## src/rtl/time_display_scan.sv

```systemverilog
// Four-digit seven-segment scanner for the packed-BCD 24-hour time bus.
// One snapshot per scan frame, blinking colon, leading-zero blanking and bad-time masking.
module time_display_scan #(
  parameter int SCAN_DIV     = 1000,
  parameter int BLANK_CYCLES = 50,
  parameter int BLINK_FRAMES = 125,
  parameter bit ACTIVE_LOW   = 1
) (
  input  logic       clk,
  input  logic       reset,
  input  logic [7:0] hour,
  input  logic [7:0] minute,
  input  logic       blank_lead,
  output logic [6:0] seg,
  output logic       colon,
  output logic [3:0] digit_en,
  output logic       frame_start,
  output logic       bad_time
);

  localparam int PW = (SCAN_DIV > 1) ? $clog2(SCAN_DIV) : 1;
  localparam int FW = (BLINK_FRAMES > 1) ? $clog2(BLINK_FRAMES) : 1;
  localparam logic [PW-1:0] PRE_MAX  = PW'(SCAN_DIV - 1);
  localparam logic [PW-1:0] PRE_ON   = PW'(BLANK_CYCLES);
  localparam logic [FW-1:0] FRM_MAX  = FW'(BLINK_FRAMES - 1);
  localparam logic [6:0]    SEG_POL  = {7{ACTIVE_LOW}};
  localparam logic [3:0]    EN_POL   = {4{ACTIVE_LOW}};
  localparam logic [6:0]    SEG_DASH = 7'b1000000;

  logic [PW-1:0] prescaler, prescaler_n;
  logic [1:0]    idx, idx_n;
  logic [FW-1:0] frame_cnt, frame_cnt_n;
  logic          colon_phase, colon_phase_n;
  logic [15:0]   snapshot, snapshot_n;
  logic          first;
  logic          bad_n;
  logic          load;
  logic          slot_on;
  logic [3:0]    nibble;
  logic [6:0]    seg_n;
  logic          colon_n;
  logic [3:0]    en_n;

  function automatic logic [6:0] decode(input logic [3:0] d);
    case (d)
      4'd0:    return 7'b0111111;
      4'd1:    return 7'b0000110;
      4'd2:    return 7'b1011011;
      4'd3:    return 7'b1001111;
      4'd4:    return 7'b1100110;
      4'd5:    return 7'b1101101;
      4'd6:    return 7'b1111101;
      4'd7:    return 7'b0000111;
      4'd8:    return 7'b1111111;
      4'd9:    return 7'b1101111;
      default: return 7'b0000000;
    endcase
  endfunction

  function automatic logic time_valid(input logic [15:0] t);
    logic hour_ok;
    hour_ok = (t[15:12] <= 4'd2) && (t[11:8] <= 4'd9) &&
              ((t[15:12] != 4'd2) || (t[11:8] <= 4'd3));
    return hour_ok && (t[7:4] <= 4'd5) && (t[3:0] <= 4'd9);
  endfunction

  // Next-state and next-output logic; outputs are computed from the state
  // being loaded so that they change on the same edge as the state.
  always_comb begin
    prescaler_n   = prescaler;
    idx_n         = idx;
    frame_cnt_n   = frame_cnt;
    colon_phase_n = colon_phase;
    snapshot_n    = snapshot;
    bad_n         = bad_time;
    load          = 1'b0;

    if (first) begin
      load        = 1'b1;
      prescaler_n = '0;
      idx_n       = 2'd3;
    end else if (prescaler == PRE_MAX) begin
      prescaler_n = '0;
      idx_n       = idx - 2'd1;
      if (idx == 2'd0) begin
        load = 1'b1;
        if (frame_cnt == FRM_MAX) begin
          frame_cnt_n   = '0;
          colon_phase_n = ~colon_phase;
        end else begin
          frame_cnt_n = frame_cnt + 1'b1;
        end
      end
    end else begin
      prescaler_n = prescaler + 1'b1;
    end

    if (load) begin
      snapshot_n = {hour, minute};
      bad_n      = ~time_valid({hour, minute});
    end

    case (idx_n)
      2'd3:    nibble = snapshot_n[15:12];
      2'd2:    nibble = snapshot_n[11:8];
      2'd1:    nibble = snapshot_n[7:4];
      default: nibble = snapshot_n[3:0];
    endcase

    slot_on = (prescaler_n >= PRE_ON);
    en_n    = slot_on ? (4'b0001 << idx_n) : 4'b0000;

    if (bad_n)
      seg_n = SEG_DASH;
    else if (blank_lead && (idx_n == 2'd3) && (snapshot_n[15:12] == 4'd0))
      seg_n = 7'b0000000;
    else
      seg_n = decode(nibble);

    colon_n = (idx_n == 2'd2) && slot_on && colon_phase_n && !bad_n;
  end

  // Scan state and output registers; polarity is applied only here.
  always_ff @(posedge clk or posedge reset) begin
    if (reset) begin
      prescaler   <= '0;
      idx         <= 2'd3;
      frame_cnt   <= '0;
      colon_phase <= 1'b0;
      snapshot    <= 16'h0000;
      first       <= 1'b1;
      seg         <= SEG_POL;
      colon       <= ACTIVE_LOW;
      digit_en    <= EN_POL;
      frame_start <= 1'b0;
      bad_time    <= 1'b0;
    end else begin
      prescaler   <= prescaler_n;
      idx         <= idx_n;
      frame_cnt   <= frame_cnt_n;
      colon_phase <= colon_phase_n;
      snapshot    <= snapshot_n;
      first       <= 1'b0;
      seg         <= seg_n ^ SEG_POL;
      colon       <= colon_n ^ ACTIVE_LOW;
      digit_en    <= en_n ^ EN_POL;
      frame_start <= load;
      bad_time    <= bad_n;
    end
  end

endmodule

```

## config.mk

```make
export PLATFORM = ihp-sg13g2
export DESIGN_NAME = time_display_scan
export DESIGN_NICKNAME = d
export VERILOG_FILES = /design/src/rtl/time_display_scan.sv
export SDC_FILE = /design/constraint.sdc
export NUM_CORES = 1
export LEC_CHECK = 0
export BUFFER_PORTS_ARGS = -buffer_cell sg13g2_buf_2
export CORE_ASPECT_RATIO = 1.1
export CORE_UTILIZATION = 40
export DETAILED_ROUTE_END_ITERATION = 10
export GPL_ROUTABILITY_DRIVEN = 0
export GPL_TIMING_DRIVEN = 0
export PLACE_DENSITY = 0.66
export SLEW_MARGIN = 40
export SYNTH_ARGS = -nofsm -noshare
export SYNTH_HDL_FRONTEND = slang
export SYNTH_SLANG_ARGS = --single-unit
```

## constraint.sdc

```tcl
create_clock -name clk -period 1.7 [get_ports clk]
set_input_delay 0.255 -clock clk [delete_from_list [all_inputs] [get_ports clk]]
set_output_delay 0.255 -clock clk [all_outputs]
set_load 0.05 [all_outputs]
```

# ---- Word level (Yosys, flattened, before mapping)
# Memory sizes are Yosys's and may differ from the RTL's.
# Cells that the tools add are included.
dict set report op_classes {
  n_shift 1
  n_mux 18
  add_sub_neg 3
  eq_ne 6
  bitwise_logic 6
  reduce_logical 14
  n_lt_le_gt_ge 6
}
# op n
set ops {}
lappend ops {{2-to-1 mux 7 bit} 3}
lappend ops {{2-to-1 mux 10 bit} 2}
lappend ops {{2-to-1 mux 16 bit} 1}
lappend ops {{case mux 4 bit (3 select lines)} 1}
lappend ops {{adder 10 x 1 -> 10 bit (second input constant)} 1}
lappend ops {{equality test 10 bit (second input constant)} 1}
lappend ops {{>= comparator 10 x 6 -> 1 bit (second input constant)} 1}
lappend ops {{logical AND 1 bit} 9}
lappend ops {{<= comparator 4 x 2 -> 1 bit (second input constant)} 2}
lappend ops {{<= comparator 4 bit (second input constant)} 2}
lappend ops {{2-to-1 mux 1 bit} 8}
lappend ops {{adder 7 x 1 -> 7 bit (second input constant)} 1}
lappend ops {{equality test 7 bit (second input constant)} 1}
lappend ops {{inverter 7 bit} 1}
lappend ops {{equality test 2 bit (second input constant)} 2}
lappend ops {{<= comparator 4 x 3 -> 1 bit (second input constant)} 1}
lappend ops {{logical NOT 4 bit} 1}
lappend ops {{2-to-1 mux 2 bit} 2}
lappend ops {{2-to-1 mux 4 bit} 1}
lappend ops {{inequality test 4 x 2 -> 1 bit (second input constant)} 1}
lappend ops {{inverter 1 bit} 4}
lappend ops {{inverter 4 bit} 1}
lappend ops {{left shift 1 x 2 -> 4 bit (first input constant)} 1}
lappend ops {{AND reduction 3 bit} 1}
lappend ops {{5 further kinds} 5}
dict set report word_totals {
  ff_bits 51
  wordCells 66
  rom_bits 112
  output_inout_bits 14
  inputBits 19
  n_memories 1
}
# name words word_bits rd rd_clocked_by_memory_dff wr line_no
set memory_table {}
lappend memory_table {{(no name shown)} 16 7 1 0 0 45} ;# case (d)

# ---- Depth between registers and ports, before layout
# Gate-level depths: netlist of run 1.
dict set report depth {
  ltp_word 10
  ltp_mapped 9
  mapped_depth_nobuf 7
}

# ---- Worst setup path after synthesis of run 1
# No wires, ideal clock.
dict set report synth_path {
  path_type {reg-to-reg}
  start {reg prescaler[6]}
  end {reg colon}
  setup_slack_ns 0.000
  setup_time_ns 0.121
  stages_incl_launch_ff 8
  t_required_ns 1.579
  n_path_buf 0
  arrival_ns 1.580
  period_less_slack_ns 1.700
  path_cell_list {dfrbpq_1 nand4_1 nor4_2 nand3_1 or2_1 nor3_2 xor2_1 and4_1}
}
dict set report synth_between {
  word_cells_on_any_way 18
  cone_classes {add/sub (1); order compare (1); eq/ne (2); mux (9); bitwise (1); reduce/logical (4)}
}
# element line_no
set synth_rtl {}
lappend synth_rtl {{from (decl)} 30} ;# logic [PW-1:0] prescaler, prescaler_n;
lappend synth_rtl {{from (signal assigned)} 138} ;# prescaler <= prescaler_n;
lappend synth_rtl {{equality test 10 bit} 82} ;# end else if (prescaler == PRE_MAX) begin
lappend synth_rtl {{2-to-1 mux 1 bit} 82}
lappend synth_rtl {{2-to-1 mux 1 bit} 78} ;# if (first) begin
lappend synth_rtl {{via colon_phase_n} 33} ;# logic colon_phase, colon_phase_n;
lappend synth_rtl {{logical AND 1 bit (2 in a row)} 120} ;# colon_n = (idx_n == 2'd2) && slot_on && colon_phase_n && !bad_n;
lappend synth_rtl {{inverter 1 bit (no source line)} -}
lappend synth_rtl {{to (signal assigned)} 145} ;# colon <= colon_n ^ ACTIVE_LOW;
lappend synth_rtl {{to (decl)} 15} ;# output logic colon,
# The timed path passes the listed nets, and every way through them passes these cells.
# A chain may end at the register's enable or synchronous reset.

# ---- Final worst setup path of run 1
dict set report layout_path {
  start {reg prescaler[8]}
  end {reg seg[5]}
}
dict set report layout_between {
  elab_chain_len 9
  word_cells_on_any_way 18
  cone_classes {eq/ne (4); mux (9); bitwise (1); reduce/logical (3); memory (1)}
}
# element line_no
set layout_lines {}
lappend layout_lines {{equality test 10 bit (*)} 82}
lappend layout_lines {{2-to-1 mux 2 bit or 2-to-1 mux 1 bit (tied branches)} 82}
lappend layout_lines {{2-to-1 mux 2 bit or 2-to-1 mux 1 bit (tied branches)} 78}
lappend layout_lines {{equality test 2 x 1 -> 1 bit, or another cell as far along} 103} ;# case (idx_n)
lappend layout_lines {{case mux 4 bit (3 select lines), or another cell as far along} 103}
lappend layout_lines {{memory read (16 x 7 bit) or logical AND 1 bit (tied branches)} -}
lappend layout_lines {{2-to-1 mux 7 bit} 115} ;# else if (blank_lead && (idx_n == 2'd3) && (snapshot_n[15:12] == 4'd0))
lappend layout_lines {{2-to-1 mux 7 bit (*)} 113} ;# if (bad_n)
lappend layout_lines {{inverter 7 bit (no source line) (*)} -}
lappend layout_lines {{to (signal assigned)} 144} ;# seg <= seg_n ^ SEG_POL;
lappend layout_lines {{to (decl)} 14} ;# output logic [6:0] seg,
# Mark *: on every way between the ends. The rest lies on a longest branch, timed or not.

==> impl_results.md, run 1 <==
* Ports at 33
* Post-synthesis net count at 290
* PortBufs at 32
* Sequential element share of the synthesized area at 0.5192
* Reg2Reg Capture Point: seg[5]
* # setup viols final at 0
* Critical Path AT at ~1800 ps
* Number of buffers created by CTS at 9
* Critical Path Start Type: register
* Overall power at approximately 0.0023 W
* Synth Warn # at 1
* WHS Path Cells at 2
* RSZ-0062 raised after global routing: true
* Clock network fraction of total power at 0.202
* Number of well taps at 0
* HP Class: in2reg
* GRT Total Usage at 0.06036
* Cells along the critical path: nand4_1 -> buf_4 -> or4_2 -> o21ai_1 -> buf_2 -> and2_1 -> a22oi_1 -> buf_2 -> a21o_1 -> nor3_1
* Drt drc at 0
* Grt total ovfl at 0
* Slew @ Worst Pin at between 200 and 300 ps
* R2R cell count at 10
* Yosys top cell by area: dfrbpq_1
* Final Cycle Share at 0.9731
* Largest net degree at the start of global routing at 9
* Post-Synthesis Cells at between 200 and 300
* Max H-tree Level at 3
* CTS sink cnt at between 50 and 60
* Die height at between 150 and 200 um
* Sequential power share at 0.714
* Clk Latency, worst-skew pair at around 240 ps
* Share of layout cells above drive strength 1 at 0.2000
* CTS clk-pin slew, worst paths at about 50 ps
* Die width at approximately 140 um
* Crit end category: register
* Metal4 WL post-DR at around 410 um
* First-pass GRT wire length at ~14000 um
* Fin cells at approximately 370
* Rows at 30
* Mean post-synth cell area at around 18 um2
* Max VDD drop at ~4700 uV
* Area after DPL at approximately 5200 um2
* Final core occ at 0.4868
* CTS Root Cell: buf_4
* CTS tree: built
* Vias/cell at roughly 6.1
* Vias in the first global route at 2267
* Hold Path Origin: minute[0]
* Final ANT Viol Nets at 0
* F_max at roughly 0.60 GHz
* Crit Path Class: reg2reg
* Max stage delay cell, worst path: or4_2
* Initial Utilization at 0.4074
* Metal2 WL at 4782 um
* Placed cells at between 300 and 400
* Internal power at 0.001954 W
* Hold buffers post-CTS at 0
* Max-Cap Viols at 0
* Diode count at 0
* Core Footprint at 11810 um2
* Fin nets at between 300 and 400
* Post-synth top area share at 0.5192
* Filler cell count at between 700 and 800
* Slew headroom at 0.8905
* Initial DRC count at around 160
* Worst r2r src: prescaler[8]
* Mapped cell area at about 4800 um2
* Psw at roughly 0.00039 W
* Hold EP: snapshot[0]
* Fin Hold WS at approximately 210 ps
* Sw Share at 0.1678
* Comb pwr share at 0.083
* Critical Path Max Stage Delay at ~270 ps
* Critical-path maximum fanout at 4
* Finished Cell Area at 5750 um2
* Worst endpoint required time at between 1500 and 2000 ps
* Number of library cell types mapped by synthesis at 31
* Synth Register Bits at 51
* Pins over their fanout limit at 0
* Reg2reg setup slack at 50 ps
* Initial antenna violation count at 0
* Final hold vios at 0
* Vias at ~2200
* Max-slew violation count at 0
* Leakage power at between 400 and 500 nW
* Worst path most repeated cell: buf_2
* Top cells by area, synth: dfrbpq_1, mux2_1, nor2_1, o21ai_1, inv_1
* Post-DR wirelength/cell at around 25 um
* Status: completed
* Drt total wl at 9076 um
* Tmin final at roughly 1700 ps
* Worst-case clock buffer depth at 2
* Final HPWL DP at about 6400 um
* Pwr per Cell Area at 408.5 nW/um2
* Metal3 wire len at between 3000 and 4000 um
* Syn-to-layout area delta at 19.49%
* DR pass1 iterations at 4
* Die area at 20940 um2
* Worst Skew at ~4.7 ps
[area by class of cell]
| type | count | area (um2) | area share |
|---|---|---|---|
| Inverter | 24 | 130.6 | 0.02272 |
| Timing Repair Buffer | 82 | 736.6 | 0.1281 |
| Clock buffer | 9 | 130.6 | 0.02272 |
| Buffer | 9 | 67.13 | 0.01168 |
| Clock inverter | 5 | 27.22 | 0.004733 |
| Sequential cell | 51 | 2511 | 0.4367 |
| Tie cell | 1 | 7.258 | 0.001262 |
| Multi-Input combinational cell | 184 | 2139 | 0.3720 |
[flip-flops by register name, summed over array words and instances (netlist names)]
name         count
first            1
digit_en         4
snapshot        16
frame_start      1
colon            1
frame_cnt        7
bad_time         1
colon_phase      1
seg              7
idx              2
prescaler       10
[cell usage after synthesis]
| master | count |
|---|---|
| dfrbpq_1 | 51 |
| inv_1 | 24 |
| nor2_1 | 24 |
| mux2_1 | 23 |
| nand2_1 | 18 |
| o21ai_1 | 18 |
| a21oi_1 | 11 |
| buf_1 | 11 |
| nor3_1 | 11 |
| nand4_1 | 9 |
| xor2_1 | 8 |
| nand3_1 | 7 |
| xnor2_1 | 7 |
| and2_1 | 6 |
| nor2b_1 | 6 |
| a21o_1 | 4 |
| and4_1 | 4 |
| nor4_1 | 4 |
| a22oi_1 | 3 |
| and3_1 | 3 |
| nand2b_1 | 3 |
| a221oi_1 | 2 |
| mux2_2 | 2 |
| mux4_1 | 2 |
| nand3b_1 | 2 |
| or2_1 | 2 |
| or4_2 | 2 |
| nor3_2 | 1 |
| nor4_2 | 1 |
| or3_1 | 1 |
| tiehi | 1 |
[per-stage QoR]
stage	setup TNS, ps	worst slack, ps
final	0	45.66
after global routing	-160.8	-30.66
after CTS	0	3.649
after detailed placement	-4273	-331.7
after global placement	-4449	-300.2
after floorplan	0	7.547
[power groups by stage]
stage / logic (W) / registers [W] / clock network [W]
3_3_place_gp: 0.000156 / 0.00170 / 0
5_1_grt: 0.000214 / 0.00168 / 0.000532
2_1_floorplan: 0.000113 / 0.00169 / 0
6_report: 0.000196 / 0.00168 / 0.000475
4_1_cts: 0.000178 / 0.00168 / 0.000486
3_5_place_dp: 0.000169 / 0.00170 / 0
[repair_timing]
action | CTS | global route
setup buffers | 10 | 23
hold endpoints to repair | 0 | 0
setup endpoints to repair | 21 | 16
pin swaps | 4 | 10
resized for setup | 11 | 16
[cells in the final DEF (no fill, tap or decap), types with 10 or more instances in the layout]
cell type / instances
buf_1: 46
dfrbpq_1: 44
buf_2: 37
inv_1: 29
nor2_1: 24
mux2_1: 23
o21ai_1: 18
nand2_1: 17
buf_4: 15
a21oi_1: 10
nor3_1: 10
[worst max path at each step]
stage / from / to / slack [ps] / depth (start not counted)
2_1_floorplan: prescaler[7] / colon / 8 / 7
3_3_place_gp: prescaler[7] / seg[3] / -300 / 7
3_5_place_dp: prescaler[6] / snapshot[7] / -330 / 8
4_1_cts: prescaler[6] / seg[3] / 4 / 10
5_1_grt: prescaler[8] / seg[3] / -30 / 10
6_report: prescaler[8] / seg[5] / 50 / 10
[cells by family (layout without fill, tap and decap cells)]
| kind of cell | after synthesis | after routing | synth area share |
|---|---|---|---|
| XOR/XNOR | 15 | 15 | 0.04525 |
| AND/OR/NAND/NOR | 104 | 104 | 0.2014 |
| other | 1 | 1 | 0.001508 |
| multiplexers | 27 | 27 | 0.1109 |
| buffers and inverters | 35 | 129 | 0.04374 |
| flip-flops | 51 | 51 | 0.5192 |
| AO/OA/AOI/OAI | 38 | 38 | 0.07803 |
[metal layers]
layer,vias to the layer above,track usage,part of all wire
Metal5,-,0,0
Metal4,0,0.003663,0.045
Metal3,55,0.09013,0.43
Metal2,994,0.1573,0.53
Metal1,1167,-,-
[worst max-delay path: cells and delay by family, from the launching register on]
kind	cells	cell delay, ps
compound gates	3	370
buf+inv	3	330
flops	1	210
simple gates	4	610
Note: power is estimated with default switching activity, not from simulation.
==> run 2, diff against run 1 <==
- CORE_UTILIZATION: 40 -> 30
- PLACE_DENSITY: 0.66 -> 0.53
==> run 2 against run 1 <==
Utilization decreased by 12 points; largest cell class unchanged; clock-buffer cell count unchanged; first-iteration DRC count shrank 25%; clock power down 1%; hold slack gained 9.0 ps; die area is 25% higher; highest routed layer unchanged.
==> impl_results.md, run 2 (synthesis gave the netlist of run 1 again) <==
* Status: completed (unchanged)
* Critical-path maximum fanout at 5 (was 4)
* Vias in the first global route at 2234 (was 2267)
* Reg2reg setup slack at 50 ps (about the same)
* Delay-heaviest family, CP: simple AND/OR/NAND/NOR gates (unchanged)
* CTS tree: built (unchanged)
* Worst Skew at 9.181 ps (was 4.664 ps)
* Pins over their fanout limit at 0 (unchanged)
* Max H-tree Level at 3 (unchanged)
* Clk Latency, worst-skew pair at 240 ps (about the same)
* Max VDD drop at 4479 uV (was 4689 uV)
* PortBufs at 32 (unchanged)
* Critical Path Start Type: register (unchanged)
* Ports at 33 (unchanged)
* Final hold vios at 0 (unchanged)
* Core Footprint at 15480 um2 (was 11810 um2)
* Tmin final at 1646 ps (was 1654 ps)
* First-pass GRT wire length at 14010 um (was 14130 um)
* Finished Cell Area at 5730 um2 (was 5750 um2)
* Worst endpoint required time at 1810 ps (was 1800 ps)
* Die area at 26140 um2 (was 20940 um2)
* Overall power at 0.002335 W (was 0.002349 W)
* Internal power at 0.001953 W (was 0.001954 W)
* R2R cell count at 10 (unchanged)
* Largest net degree at the start of global routing at 9 (unchanged)
* CTS Root Cell: buf_4 (unchanged)
* Drt drc at 0 (unchanged)
* Syn-to-layout area delta at 19.08% (was 19.49%)
* Slew @ Worst Pin at 280.4 ps (was 274.5 ps)
* F_max at 0.6077 GHz (was 0.6045 GHz)
* Sw Share at 0.1632 (was 0.1678)
* # setup viols final at 0 (unchanged)
* Final core occ at 0.3700 (was 0.4868)
* Largest reg by FF count: snapshot (unchanged)
* Slew headroom at 0.8882 (was 0.8905)
* Hold buffers post-CTS at 0 (unchanged)
* Vias/cell at 5.984 (was 6.071)
* Psw at 0.0003811 W (was 0.0003943 W)
* Worst r2r src: prescaler[6] (was prescaler[8])
* Comb pwr share at 0.081 (was 0.083)
* CTS clk-pin slew, worst paths at 50 ps (about the same)
* Worst path most repeated cell: buf_2 (unchanged)
* Initial Utilization at 0.3108 (was 0.4074)
* Hold EP: snapshot[0] (unchanged)
* Final HPWL DP at 6633 um (was 6360 um)
* Max FFs per register at 16 (unchanged)
* Diode count at 0 (unchanged)
* CTS sink cnt at 51 (unchanged)
* Max stage delay cell, worst path: dfrbpq_2 (was or4_2)
* Final ANT Viol Nets at 0 (unchanged)
* Initial antenna violation count at 0 (unchanged)
* Hold Path Origin: minute[0] (unchanged)
* Crit end category: register (unchanged)
* Fin Hold WS at 218.2 ps (was 209.2 ps)
* Worst-case clock buffer depth at 2 (unchanged)
* Max-slew violation count at 0 (unchanged)
* Final Cycle Share at 0.9680 (was 0.9731)
* Die height at 167.8 um (was 150.0 um)
* Rows at 34 (was 30)
* Post-DR wirelength/cell at 24.66 um (was 24.87 um)
* RSZ-0062 raised after global routing: true (unchanged)
* Area after DPL at 5225 um2 (unchanged)
* Critical Path Max Stage Delay at 220 ps (was 270 ps)
* Fin nets at 380 (was 381)
* GRT Total Usage at 0.04663 (was 0.06036)
* Number of buffers created by CTS at 9 (unchanged)
* Max-Cap Viols at 0 (unchanged)
* Crit Path Class: reg2reg (unchanged)
* Grt total ovfl at 0 (unchanged)
* Share of layout cells above drive strength 1 at 0.2170 (was 0.2000)
* Critical Path AT at 1760 ps (about the same)
* Commonest non-fill, non-tap cells in the layout: buf_2, dfrbpq_1, buf_1, inv_1, nor2_1 (was buf_1, dfrbpq_1, buf_2, inv_1, nor2_1)
* Vias at 2178 (was 2216)
* HP Class: in2reg (unchanged)
* DR pass1 iterations at 4 (unchanged)
* Drt total wl at 8976 um (was 9076 um)
* Sequential power share at 0.719 (was 0.714)
* Reg2Reg Capture Point: colon (was seg[5])
* WHS Path Cells at 2 (unchanged)
* Pwr per Cell Area at 407.5 nW/um2 (was 408.5 nW/um2)
* Number of well taps at 0 (unchanged)
* Crit path buffers/inverters at 3 (unchanged)
* Initial DRC count at 119 (was 158)
* Clock network fraction of total power at 0.200 (was 0.202)
* Cells along the critical path: nand4_1 -> buf_2 -> nor4_2 -> buf_4 -> buf_2 -> nand3_1 -> or2_1 -> nor3_2 -> xor2_1 -> and4_1 (was nand4_1 -> buf_4 -> or4_2 -> o21ai_1 -> buf_2 -> and2_1 -> a22oi_1 -> buf_2 -> a21o_1 -> nor3_1)
* Leakage power at 629.7 nW (was 401.7 nW)
* Die width at 155.8 um (was 139.6 um)
* Biggest regs: snapshot x16, prescaler x10 (unchanged)
==> run 2: changes by cell type in the layout (fill, tap and decap cells not counted), sizes merged <==
cell | before | now
buf | 100 | 99
==> run 2: power by group through the flow <==
stage               Sequential (W)  Clock (W)  Combinational (W)
floorplan                  0.00169          0           0.000113
global placement           0.00170          0           0.000159
detailed placement         0.00170          0           0.000170
CTS                        0.00168   0.000487           0.000178
global route               0.00168   0.000525           0.000209
finish                     0.00168   0.000468           0.000189
==> run 2: how the worst max path moves through the flow <==
stage / startpoint / endpoint / slack (ps) / cells after the start
floorplan: prescaler[7] / colon / 8 / 7
global placement: prescaler[7] / seg[3] / -340 / 7
detailed placement: prescaler[7] / snapshot[14] / -380 / 8
CTS: prescaler[0] / seg[6] / 0.5 / 10
global route: prescaler[6] / seg[6] / -70 / 12
finish: prescaler[6] / colon / 50 / 10
==> run 2: area by class of cell <==
class,count,area (um2)
buffer,9,72.58
clock buffer,9,130.6
clock inverter,5,27.22
fill,1005,9754
inverter,24,132.5
multi-input combinational,184,2126
sequential,51,2513
tie,1,7.258
timing repair buffer,81,720.3
==> run 2: stage by stage <==
step	std cells	setup TNS, ps	worst slack (ps)
2_1_floorplan	271	0	7.547
3_5_place_dp	320	-5199	-385.0
3_3_place_gp	303	-8465	-342.2
6_report	364	0	54.34
4_1_cts	345	0	0.4808
5_1_grt	364	-252.0	-69.73
==> run 2: per-layer routing <==
metal / track usage / wire (um) / up-vias
Metal4: 0 / 268 / 0
Metal3: 0.07750 / 4134 / 50
Metal1: - / - / 1160
Metal2: 0.1123 / 4574 / 968
Metal5: 0 / 0 / -
==> run 2: what timing repair did <==
| item | in CTS | in global routing |
|---|---|---|
| resized for setup | 12 | 20 |
| setup endpoints to repair | 29 | 16 |
| setup buffers | 11 | 21 |
| pin swaps | 6 | 8 |
==> run 3, diff against run 2 <==
- ABC_AREA: unset -> 1
==> run 3 against run 2 <==
Sequential power is essentially flat; cell count grew 14%; first-iteration DRC count grew 6.7%; maximum frequency shrank 0.13%; largest cell class unchanged; largest power group unchanged.
==> impl_results.md, run 3 <==
* Status: completed (unchanged)
* Fin Hold WS at 211.9 ps (was 218.2 ps)
* Top cells by area, synth: dfrbpq_1, nand2_1, nor2_1, inv_1, nand3_1 (was dfrbpq_1, mux2_1, nor2_1, o21ai_1, inv_1)
* Max FFs per register at 16 (unchanged)
* Final hold vios at 0 (unchanged)
* First-pass GRT wire length at 14260 um (was 14010 um)
* Tmin final at 1648 ps (was 1646 ps)
* Largest net degree at the start of global routing at 9 (unchanged)
* Core Footprint at 15300 um2 (was 15480 um2)
* Post-synth top cells: nand2_1, dfrbpq_1, inv_1 (was dfrbpq_1, inv_1, nor2_1)
* Worst Skew at 4.373 ps (was 9.181 ps)
* Delay-heaviest family, CP: simple AND/OR/NAND/NOR gates (unchanged)
* Diode count at 0 (unchanged)
* Final ANT Viol Nets at 0 (unchanged)
* R2R cell count at 15 (was 10)
* Most common cell after layout, fill and taps aside: nand2_1
* Initial DRC count at 127 (was 119)
* Vias at 2279 (was 2178)
* F_max at 0.6069 GHz (was 0.6077 GHz)
* Pwr per Cell Area at 419.8 nW/um2 (was 407.5 nW/um2)
* Largest reg by FF count: snapshot (unchanged)
* Post-DR wirelength/cell at 21.79 um (was 24.66 um)
* Number of buffers created by CTS at 9 (unchanged)
* Clk Latency, worst-skew pair at 230 ps (was 240 ps)
* # setup viols final at 0 (unchanged)
* Syn-to-layout area delta at 20.57% (was 19.08%)
* Post-synth top area share at 0.5294 (was 0.5192)
* PortBufs at 32 (unchanged)
* Die width at 154.6 um (was 155.8 um)
* Crit path buffers/inverters at 2 (was 3)
* Area after DPL at 5118 um2 (was 5225 um2)
* Cells along the critical path: nand2_2 -> nor3_2 -> buf_2 -> nand2_1 -> nand2b_1 -> nand3_1 -> inv_2 -> nor2_2 -> nand2_1 -> nand2_1 -> nor2_2 -> nand2_2 -> nand2_1 -> nand2b_2 -> a21oi_1 (was nand4_1 -> buf_2 -> nor4_2 -> buf_4 -> buf_2 -> nand3_1 -> or2_1 -> nor3_2 -> xor2_1 -> and4_1)
* Max-slew violation count at 0 (unchanged)
* CTS tree: built (unchanged)
* CTS clk-pin slew, worst paths at 50 ps (about the same)
* Crit Path Class: reg2reg (unchanged)
* Mapped cell area at 4719 um2 (was 4812 um2)
* Max stage delay cell, worst path: dfrbpq_2 (unchanged)
* Hold Path Origin: minute[4] (was minute[0])
* Number of well taps at 0 (unchanged)
* Slew headroom at 0.9069 (was 0.8882)
* Biggest regs: snapshot x16, prescaler x10 (unchanged)
* Max-Cap Viols at 0 (unchanged)
* Leakage power at 617.1 nW (was 629.7 nW)
* Post-Synthesis Cells at 320 (was 271)
* Yosys top cell by area: dfrbpq_1 (unchanged)
* HP Class: in2reg (unchanged)
* Grt total ovfl at 0 (unchanged)
* Number of library cell types mapped by synthesis at 27 (was 31)
* Die height at 166.5 um (was 167.8 um)
* GRT Total Usage at 0.04891 (was 0.04663)
* Ys flop type: dfrbpq_1 (unchanged)
* Worst path most repeated cell: nand2_1 (was buf_2)
* Final HPWL DP at 6561 um (was 6633 um)
* Drt total wl at 9044 um (was 8976 um)
* Critical Path Max Stage Delay at 200 ps (was 220 ps)
* CTS sink cnt at 51 (unchanged)
* Worst endpoint required time at 1810 ps (about the same)
* WHS Path Cells at 3 (was 2)
* Worst-case clock buffer depth at 2 (unchanged)
* Synth Warn # at 1 (unchanged)
* Critical Path AT at 1750 ps (was 1760 ps)
* Synth Register Bits at 51 (unchanged)
* Initial antenna violation count at 0 (unchanged)
* Share of layout cells above drive strength 1 at 0.2723 (was 0.2170)
* Mean post-synth cell area at 14.75 um2 (was 17.76 um2)
* Vias in the first global route at 2360 (was 2234)
* Pins over their fanout limit at 0 (unchanged)
* Fin cells at 415 (was 364)
* Post-synthesis net count at 339 (was 290)
* Max VDD drop at 4331 uV (was 4479 uV)
* Crit end category: register (unchanged)
* Fin nets at 431 (was 380)
* Commonest non-fill, non-tap cells in the layout: nand2_1, inv_1, dfrbpq_1, buf_1, buf_2 (was buf_2, dfrbpq_1, buf_1, inv_1, nor2_1)
* Die area at 25750 um2 (was 26140 um2)
* Worst r2r src: prescaler[7] (was prescaler[6])
* Rows at 34 (unchanged)
* Initial Utilization at 0.3085 (was 0.3108)
* RSZ-0062 raised after global routing: true (unchanged)
* Critical Path Start Type: register (unchanged)
* Sequential element share of the synthesized area at 0.5294 (was 0.5192)
* Reg2Reg Capture Point: seg[1] (was colon)
* Drt drc at 0 (unchanged)
* Hold EP: snapshot[4] (was snapshot[0])
* Ports at 33 (unchanged)
* Reg2reg setup slack at 50 ps (about the same)
* Max H-tree Level at 3 (unchanged)
* CTS Root Cell: buf_4 (unchanged)
* Critical-path maximum fanout at 5 (unchanged)
* Count leader, synth: nand2_1 (was dfrbpq_1)
* DR pass1 iterations at 4 (unchanged)
* Filler cell count at 1028 (was 1005)
* Slew @ Worst Pin at 233.5 ps (was 280.4 ps)
* Placed cells at 367 (was 320)
* Final Cycle Share at 0.9693 (was 0.9680)
* Finished Cell Area at 5690 um2 (was 5730 um2)
* Vias/cell at 5.492 (was 5.984)
[run 3: cell types whose count changed after synthesis, moves of 5 or more]
cell,before,now
mux2_1,23,0
buf_1,11,2
nor2_2,0,6
xor2_1,8,2
nor2_1,24,35
nand3_1,7,22
nand2_1,18,81
inv_1,24,45
xnor2_1,7,0
o21ai_1,18,9
nand4_1,9,4
[run 3: worst max-delay path by stage]
stage / startpoint / to / slack, ps / depth (start not counted)
final: prescaler[7] / seg[1] / 50 / 15
after global routing: prescaler[7] / seg[1] / -90 / 15
after CTS: prescaler[6] / seg[4] / 2 / 16
after detailed placement: prescaler[0] / seg[3] / -400 / 16
after global placement: reset / snapshot[5] / -110 / 2
after floorplan: prescaler[0] / frame_cnt[6] / 270 / 13
[run 3: what timing repair did]
action,CTS,global route
pin swaps,12,25
setup buffers,15,21
gates cloned,0,0
gates resized for setup,25,28
hold buffers,0,0
endpoints found under the hold margin,0,0
endpoints found under the setup margin,15,14
[run 3: worst register-to-register path: cells and delay by family, from the launching register on]
family	cells	stage delay [ps]
AOI/OAI and AO/OA	1	80
buffers and inverters	2	190
DFF	1	200
and+or+nand+nor	12	1050
[run 3: per-stage QoR]
step	power, W	setup WS (ps)	util	setup TNS (ps)
2_1_floorplan	0.001838	274.0	-	0
3_3_place_gp	0.001901	-114.8	0.3274	-5237
3_5_place_dp	0.001907	-400.9	0.3346	-4129
4_1_cts	0.002392	1.959	0.3580	0
5_1_grt	0.002477	-90.08	0.3719	-620.5
6_report	0.002389	52.15	0.3719	0
[run 3: area by class of cell]
class | count | area, um2 | area share
multi-input cells | 214 | 1940 | 0.3409
clock inverters | 5 | 27.22 | 0.004783
inverters | 48 | 275.8 | 0.04847
flip-flops and latches | 51 | 2509 | 0.4410
tie cells | 1 | 7.258 | 0.001276
repair buffers | 81 | 700.4 | 0.1231
clock buffers | 9 | 130.6 | 0.02296
plain buffers | 6 | 99.79 | 0.01754
[run 3: routing by layer]
layer   track usage  vias up  routed length (um)
Metal4    0.0003487        0                 362
Metal3      0.07574       45                3866
Metal5            0        -                   0
Metal1            -     1230                   -
Metal2       0.1248     1004                4815
[run 3: power by group]
group | switching, W | internal [W]
Combinational | 0.000145 | 0.0000856
Sequential | 0.0000116 | 0.00167
Clock | 0.000271 | 0.000204
[run 3: logic make-up after synthesis]
kind of cell	share of synthesized area
AND/OR/NAND/NOR	0.3422
XOR/XNOR	0.006151
other	0.001538
AO/OA/AOI/OAI	0.04306
buffers and inverters	0.07766
flip-flops	0.5294
